===== src/rtl/uart_bus_arbiter.sv =====
// Round-robin arbiter that shares the uart1 register bus between two requesters.
// One bus access per grant, optional owner lock, one-cycle ack with captured read data.
module uart_bus_arbiter #(
    parameter int ADDR_W   = 4,
    parameter int DATA_W   = 8,
    parameter int READ_LAT = 1
) (
    input  logic              i_clk,
    input  logic              i_rst,
    input  logic              i_req0,
    input  logic              i_req1,
    input  logic              i_we0,
    input  logic              i_we1,
    input  logic [ADDR_W-1:0] i_addr0,
    input  logic [ADDR_W-1:0] i_addr1,
    input  logic [DATA_W-1:0] i_wdata0,
    input  logic [DATA_W-1:0] i_wdata1,
    input  logic              i_lock0,
    input  logic              i_lock1,
    output logic              o_ack0,
    output logic              o_ack1,
    output logic [DATA_W-1:0] o_rdata0,
    output logic [DATA_W-1:0] o_rdata1,
    output logic              o_we,
    output logic [ADDR_W-1:0] o_address,
    output logic [DATA_W-1:0] o_data,
    input  logic [DATA_W-1:0] i_data,
    output logic              o_busy
);

    typedef enum logic [1:0] {
        IDLE,
        ISSUE,
        WAIT_RD,
        DONE
    } state_t;

    localparam logic [2:0] LAT_M1 = 3'(READ_LAT - 1);

    state_t     state;
    logic [2:0] count;
    logic       winner;
    logic       last_grant;
    logic       lock_valid;
    logic       lock_id;
    logic       lat_we;
    logic       lat_lock;

    logic       elig0;
    logic       elig1;
    logic       pick;

    // While a lock is held only the owner may win; ties go to whoever was not granted last.
    always_comb begin
        elig0 = i_req0 && (!lock_valid || !lock_id);
        elig1 = i_req1 && (!lock_valid ||  lock_id);
        pick  = (elig0 && elig1) ? ~last_grant : elig1;
    end

    assign o_busy = (state != IDLE);

    always_ff @(posedge i_clk) begin
        if (i_rst) begin
            state      <= IDLE;
            count      <= '0;
            winner     <= 1'b0;
            last_grant <= 1'b1;
            lock_valid <= 1'b0;
            lock_id    <= 1'b0;
            lat_we     <= 1'b0;
            lat_lock   <= 1'b0;
            o_ack0     <= 1'b0;
            o_ack1     <= 1'b0;
            o_rdata0   <= '0;
            o_rdata1   <= '0;
            o_we       <= 1'b0;
            o_address  <= '0;
            o_data     <= '0;
        end else begin
            o_we   <= 1'b0;
            o_ack0 <= 1'b0;
            o_ack1 <= 1'b0;
            case (state)
                IDLE: begin
                    if (elig0 || elig1) begin
                        winner    <= pick;
                        lat_we    <= pick ? i_we1   : i_we0;
                        lat_lock  <= pick ? i_lock1 : i_lock0;
                        o_we      <= pick ? i_we1   : i_we0;
                        o_address <= pick ? i_addr1 : i_addr0;
                        o_data    <= pick ? i_wdata1 : i_wdata0;
                        state     <= ISSUE;
                    end
                end
                ISSUE: begin
                    if (lat_we) begin
                        o_ack0 <= ~winner;
                        o_ack1 <= winner;
                        state  <= DONE;
                    end else if (READ_LAT == 1) begin
                        if (winner) o_rdata1 <= i_data;
                        else        o_rdata0 <= i_data;
                        o_ack0 <= ~winner;
                        o_ack1 <= winner;
                        state  <= DONE;
                    end else begin
                        count <= LAT_M1;
                        state <= WAIT_RD;
                    end
                end
                WAIT_RD: begin
                    // The edge that takes the counter to zero is the read capture edge.
                    if (count == 3'd1) begin
                        if (winner) o_rdata1 <= i_data;
                        else        o_rdata0 <= i_data;
                        o_ack0 <= ~winner;
                        o_ack1 <= winner;
                        count  <= '0;
                        state  <= DONE;
                    end else begin
                        count <= count - 3'd1;
                    end
                end
                DONE: begin
                    last_grant <= winner;
                    lock_valid <= lat_lock;
                    lock_id    <= winner;
                    state      <= IDLE;
                end
                default: state <= IDLE;
            endcase
        end
    end

endmodule

===== config.mk =====
export PLATFORM = asap7
export DESIGN_NAME = uart_bus_arbiter
export DESIGN_NICKNAME = d
export VERILOG_FILES = /design/src/rtl/uart_bus_arbiter.sv
export SDC_FILE = /design/constraint.sdc
export NUM_CORES = 1
export LEC_CHECK = 0
export BUFFER_PORTS_ARGS = -buffer_cell BUFx4_ASAP7_75t_R
export CORE_ASPECT_RATIO = 0.75
export CORE_MARGIN = 1
export CORE_UTILIZATION = 44
export CORNER = BC
export DETAILED_ROUTE_END_ITERATION = 16
export PLACE_DENSITY = 0.7
export SKIP_LAST_GASP = 1
export SYNTH_ARGS = -nofsm -noshare
export SYNTH_HDL_FRONTEND = slang
export SYNTH_SLANG_ARGS = --single-unit

===== constraint.sdc =====
# times in ps, capacitances in fF
create_clock -name i_clk -period 180 [get_ports i_clk]
set_input_delay 36 -clock i_clk [delete_from_list [all_inputs] [get_ports i_clk]]
set_output_delay 36 -clock i_clk [all_outputs]
set_load 2 [all_outputs]

-- Word level (Yosys, flattened, before mapping)
Index checks and enable logic that the tools add are counted.
- output and inout port bits: 32
- bits of input ports: 40
- logic and storage cells: 63
- bits in registers: 42
- reductions and logical operators: 15
- add/subtract/negate cells: 1
- eq/ne operators: 7
- bitwise logic cells: 4
- multiplexer cells: 21
- operator list (operator ; count):
    $mux 8 ; 7
    $pmux 8 s2 ; 2
    $pmux 2 s4 ; 1
    $ne 2x2->1 const B ; 3
    $mux 1 ; 5
    $eq 2x2->1 const B ; 2
    $mux 2 ; 2
    $mux 4 ; 1
    $not 1->1 ; 4
    $pmux 1 s2 ; 2
    $reduce_and 2->1 ; 2
    $reduce_bool 2->1 ; 2
    $eq 3x1->1 const B ; 1
    $logic_and 1x1->1 ; 3
    $logic_or 1x1->1 ; 3
    $mux 3 ; 1
    $reduce_and 3->1 ; 1
    $reduce_or 3->1 ; 1
    $sub 3x1->3 const B ; 1
    $eq 2x1->1 const B ; 1
    $logic_not 1->1 ; 2
    $logic_not 2->1 ; 1

-- Depth between registers and ports, before layout
- depth in word-level cells: 6
- gate-level depth with buffers: 6
- mapped depth without buffers: 4

-- Worst setup path before layout
No wires, ideal clock.
- path kind: reg2reg
- start: register state[1]
- end: register o_rdata0[4]
- arrival: 153.5 ps
- period minus slack after synthesis: 166.5 ps
- path slack: 13.5 ps
- path buffers: 1
- cell stages (with the launch flop): 6
- required time: 167.1 ps
- library setup time: 12.9 ps
- cell sequence: DFFHQNx1 > INVx1 > OR3x1 > NAND2x2 > BUFx6f > AOI221x1
- cells in the longest elaborated chain, start to end: 3
- elaborated cells on any way between the ends: 7
- those cells by class: eq/ne (4); mux (1); reduce/logical (2)
- ends and longest elaborated chain (what ; RTL line ; RTL):
    start, declared ; 40 ; state_t state;
    start signal, assigned ; 64 ; state <= IDLE;
    start signal, assigned ; 92 ; state <= ISSUE;
    start signal, assigned ; 99 ; state <= DONE;
    $eq 2x2->1 / $eq 2x1->1 (equally long branches) ; 83 ; case (state)
    $ne 2x2->1 (no line) / $reduce_bool 2->1 (equally long branches) ; n/a ;
    $reduce_and 3->1 (no line) ; n/a ;
    end signal, assigned ; 102 ; else o_rdata0 <= i_data;
    end signal, assigned ; 115 ; else o_rdata0 <= i_data;
    end, declared ; 22 ; output logic [DATA_W-1:0] o_rdata0,
Parallel ways exist; a longest one is shown, timed or not.
A chain may end at the register's enable or synchronous reset.

-- Worst setup path after layout
- start: register state[1]
- end: register o_rdata1[0]
- cells in the longest elaborated chain, start to end: 3
- elaborated cells on any way between the ends: 7
- those cells by class: eq/ne (4); mux (1); reduce/logical (2)
- ends and longest elaborated chain (what ; RTL line ; RTL):
    $eq 2x2->1 / $eq 2x1->1 (equally long branches) ; 83 ;
    $ne 2x2->1 (no line) / $reduce_bool 2->1 (equally long branches) ; n/a ;
    $reduce_and 3->1 (no line) ; n/a ;
    end signal, assigned ; 101 ; if (winner) o_rdata1 <= i_data;
    end signal, assigned ; 114 ; if (winner) o_rdata1 <= i_data;
    end, declared ; 23 ; output logic [DATA_W-1:0] o_rdata1,
Parallel ways exist; a longest one is shown, timed or not.

==> impl_metrics.yaml <==
status:
  status: "complete, no violations"
clocking:
  cts_max_level: 2
  cts.sinks: 42
  ctsResizeCount: 0
  cts_hold_buf: 0
  clk_latency_ps: 40
  cts_tree: "built"
  cts.path.max_buffers: 2
  path_clk_slew_ps: 30
  cts_setup_buffers: 0
  cts_buffers: 5
  root_buffer: "BUFx2"
floorplanning:
  fp.dieH_um: 9.42
  pin_count: 72
  num_rows: 27
  die_w_um: 11.9
  start_util_pct: 45.0
  coreArea_um2: 71.6
  die_area_um2: 112
power:
  p_leak_nw: 23.6
  irDropWorstVdd_mv: 7.00
  p_per_area_nw_per_um2: 25300
worst_setup_path:
  critPathRequiredTime_ps: 207
  cp_data_arrival_time_ps: 199
  crit_type: "register to register"
  crit_fanout: 8
  crit_path_start_kind: "register"
  end_kind: "register"
placed_design:
  place_area_um2: 40.6
  hpwl_um: 462
  place_congestion: 0.535
  io_buffer_count: 71
  pre_cts_ws_ps: 9.71
sta:
  fin_crit_sh_pct: 95.6
  worst_pin_slew_ps: 61.2
  holdWs_ps: 17.4
  setup_slack_ps: 7.89
  setup_violations: 0
  worst_clock_skew_ps: 3.81
  slew_headroom_pct: 80.9
  min_period_ps: 172
  grt_setup_unrepaired: "no"
  hold_violations: 0
  slew_violations: 0
  fmax_mhz: 5810
  totalNegativeSetupSlack_ps: 0
routing:
  viasPerCell: 6.34
  vias: 2283
  drt_iter0_drc: 31
  wl_per_cell_um: 1.64
  drc_errors: 0
  antenna_left: 0
  wirelength_um: 589
  drtPass1Iterations: 2
layout:
  utilization_pct: 58.3
  final_common_cell: "BUFx4"
  nFillCells: 382
  area_delta_synth_final_pct: 29.5
  final_cell_mix: "BUFx4, DFFHQNx1, INVx1"
  diodes: 0
  postLayoutCellArea_um2: 41.8
  final_nets: 345
  layout-drive-gt1-share_pct: 45.1
synth:
  syn-num-nets: 272
  synth.distinct_cells: 26
  yosysSeqAreaShare_pct: 38.0
  synthCells: 232
  syn_area_per_cell_um2: 0.139
  ys_ff_latch: 42
  yosys_warnings: 1
  syn_area_um2: 32.3
min_path:
  hp-class: "primary input to register"
grt:
  first_global_vias: 2188
  grt_pass1_wl_um: 962
  grt_max_degree: 21
  overflow: 0
  track_usage_pct: 6.76
job:
  maxCapViolations: 0
[registers in the layout (all words and copies together), names as in the netlist]
name        flops
o_address       4
o_rdata1        8
o_rdata0        8
winner          1
o_data          8
lat_lock        1
lock_id         1
o_ack0          1
count           3
lock_valid      1
state           2
last_grant      1
o_we            1
o_ack1          1
lat_we          1
[routing by layer]
metal	share of wire, %	wire length [um]	GRT usage (%)	vias up
M2	37	218	14.5	1163
M3	44	258	12.2	130
M6	0	0	0	0
M5	8.0	47	3.71	0
M7	0	0	0	-
M1	-	-	-	935
M4	11	64	2.93	55
[cell families (layout without fill, tap and decap cells)]
logic type | Yosys count | after routing | share of synthesized area [%]
flip-flops | 42 | 42 | 38.0
AO/OA/AOI/OAI | 76 | 76 | 35.3
buffers and inverters | 57 | 131 | 10.5
XOR/XNOR | 2 | 2 | 0.994
AND/OR/NAND/NOR | 55 | 55 | 15.3
[Yosys cell counts]
cell type  number  area share [%]
OR4x2           1            0.36
OR3x1           2            0.54
NAND2x1         9             2.4
INVx4           1            0.27
OA211x2         3             1.1
OA21x2         18             5.7
OR2x2           1            0.27
BUFx6f          4             1.8
AO21x1          5             1.4
INVx1          40             5.4
AND2x2          4             1.1
AND3x1         17             4.6
BUFx5           1            0.36
BUFx2           8             1.8
AO221x2         1            0.50
AOI221x1       16              10
AOI21x1        17             6.1
DFFHQNx1       42              38
AOI211x1        1            0.54
OAI21x1         1            0.36
XNOR2x2         2            0.99
AND4x2          1            0.36
NAND2x2         1            0.45
BUFx3           3            0.81
OA31x2         14             9.5
NOR2x1         19             5.2
[worst max-delay path, cell delays in order (launching register included)]
cell	delay, ps
DFFHQNx1	55
OR4x2	45
AO21x1	40
AOI221x1	17
[power breakdown]
part           internal [mW]  switching, mW
combinational          0.172          0.155
sequential             0.415         0.0340
clock                  0.162          0.118
total                  0.750          0.306
[worst paths after layout]
check / start / end / slack (ps) / cells past startpoint
worst min-delay path: i_data[1] / o_rdata0[1]$_SDFFE_PP0P_ / 17 / 3
worst max-delay path: state[1]$_SDFFE_PP0P_ / o_rdata1[0]$_SDFFE_PP0P_ / 8 / 3
worst max register to register: state[1]$_SDFFE_PP0P_ / o_rdata1[0]$_SDFFE_PP0P_ / 8 / 3
worst min register to register: o_rdata1[0]$_SDFFE_PP0P_ / o_rdata1[0]$_SDFFE_PP0P_ / 44 / 1
[metrics by stage]
step / total power [mW] / std cells
3_3_place_gp: 0.790 / 352
6_report: 1.06 / 360
3_5_place_dp: 0.793 / 352
4_1_cts: 1.06 / 360
2_1_floorplan: 0.689 / 232
5_1_grt: 1.09 / 360
[cell type report]
type | count | area (um2) | share of cell area, %
clock buffers | 8 | 1.15 | 2.76
repair buffers | 82 | 8.33 | 19.9
well taps | 54 | 1.57 | 3.77
inverters | 41 | 1.84 | 4.40
flip-flops and latches | 42 | 12.3 | 29.3
multi-input cells | 133 | 16.6 | 39.8
(Power assumes the default switching activity.)
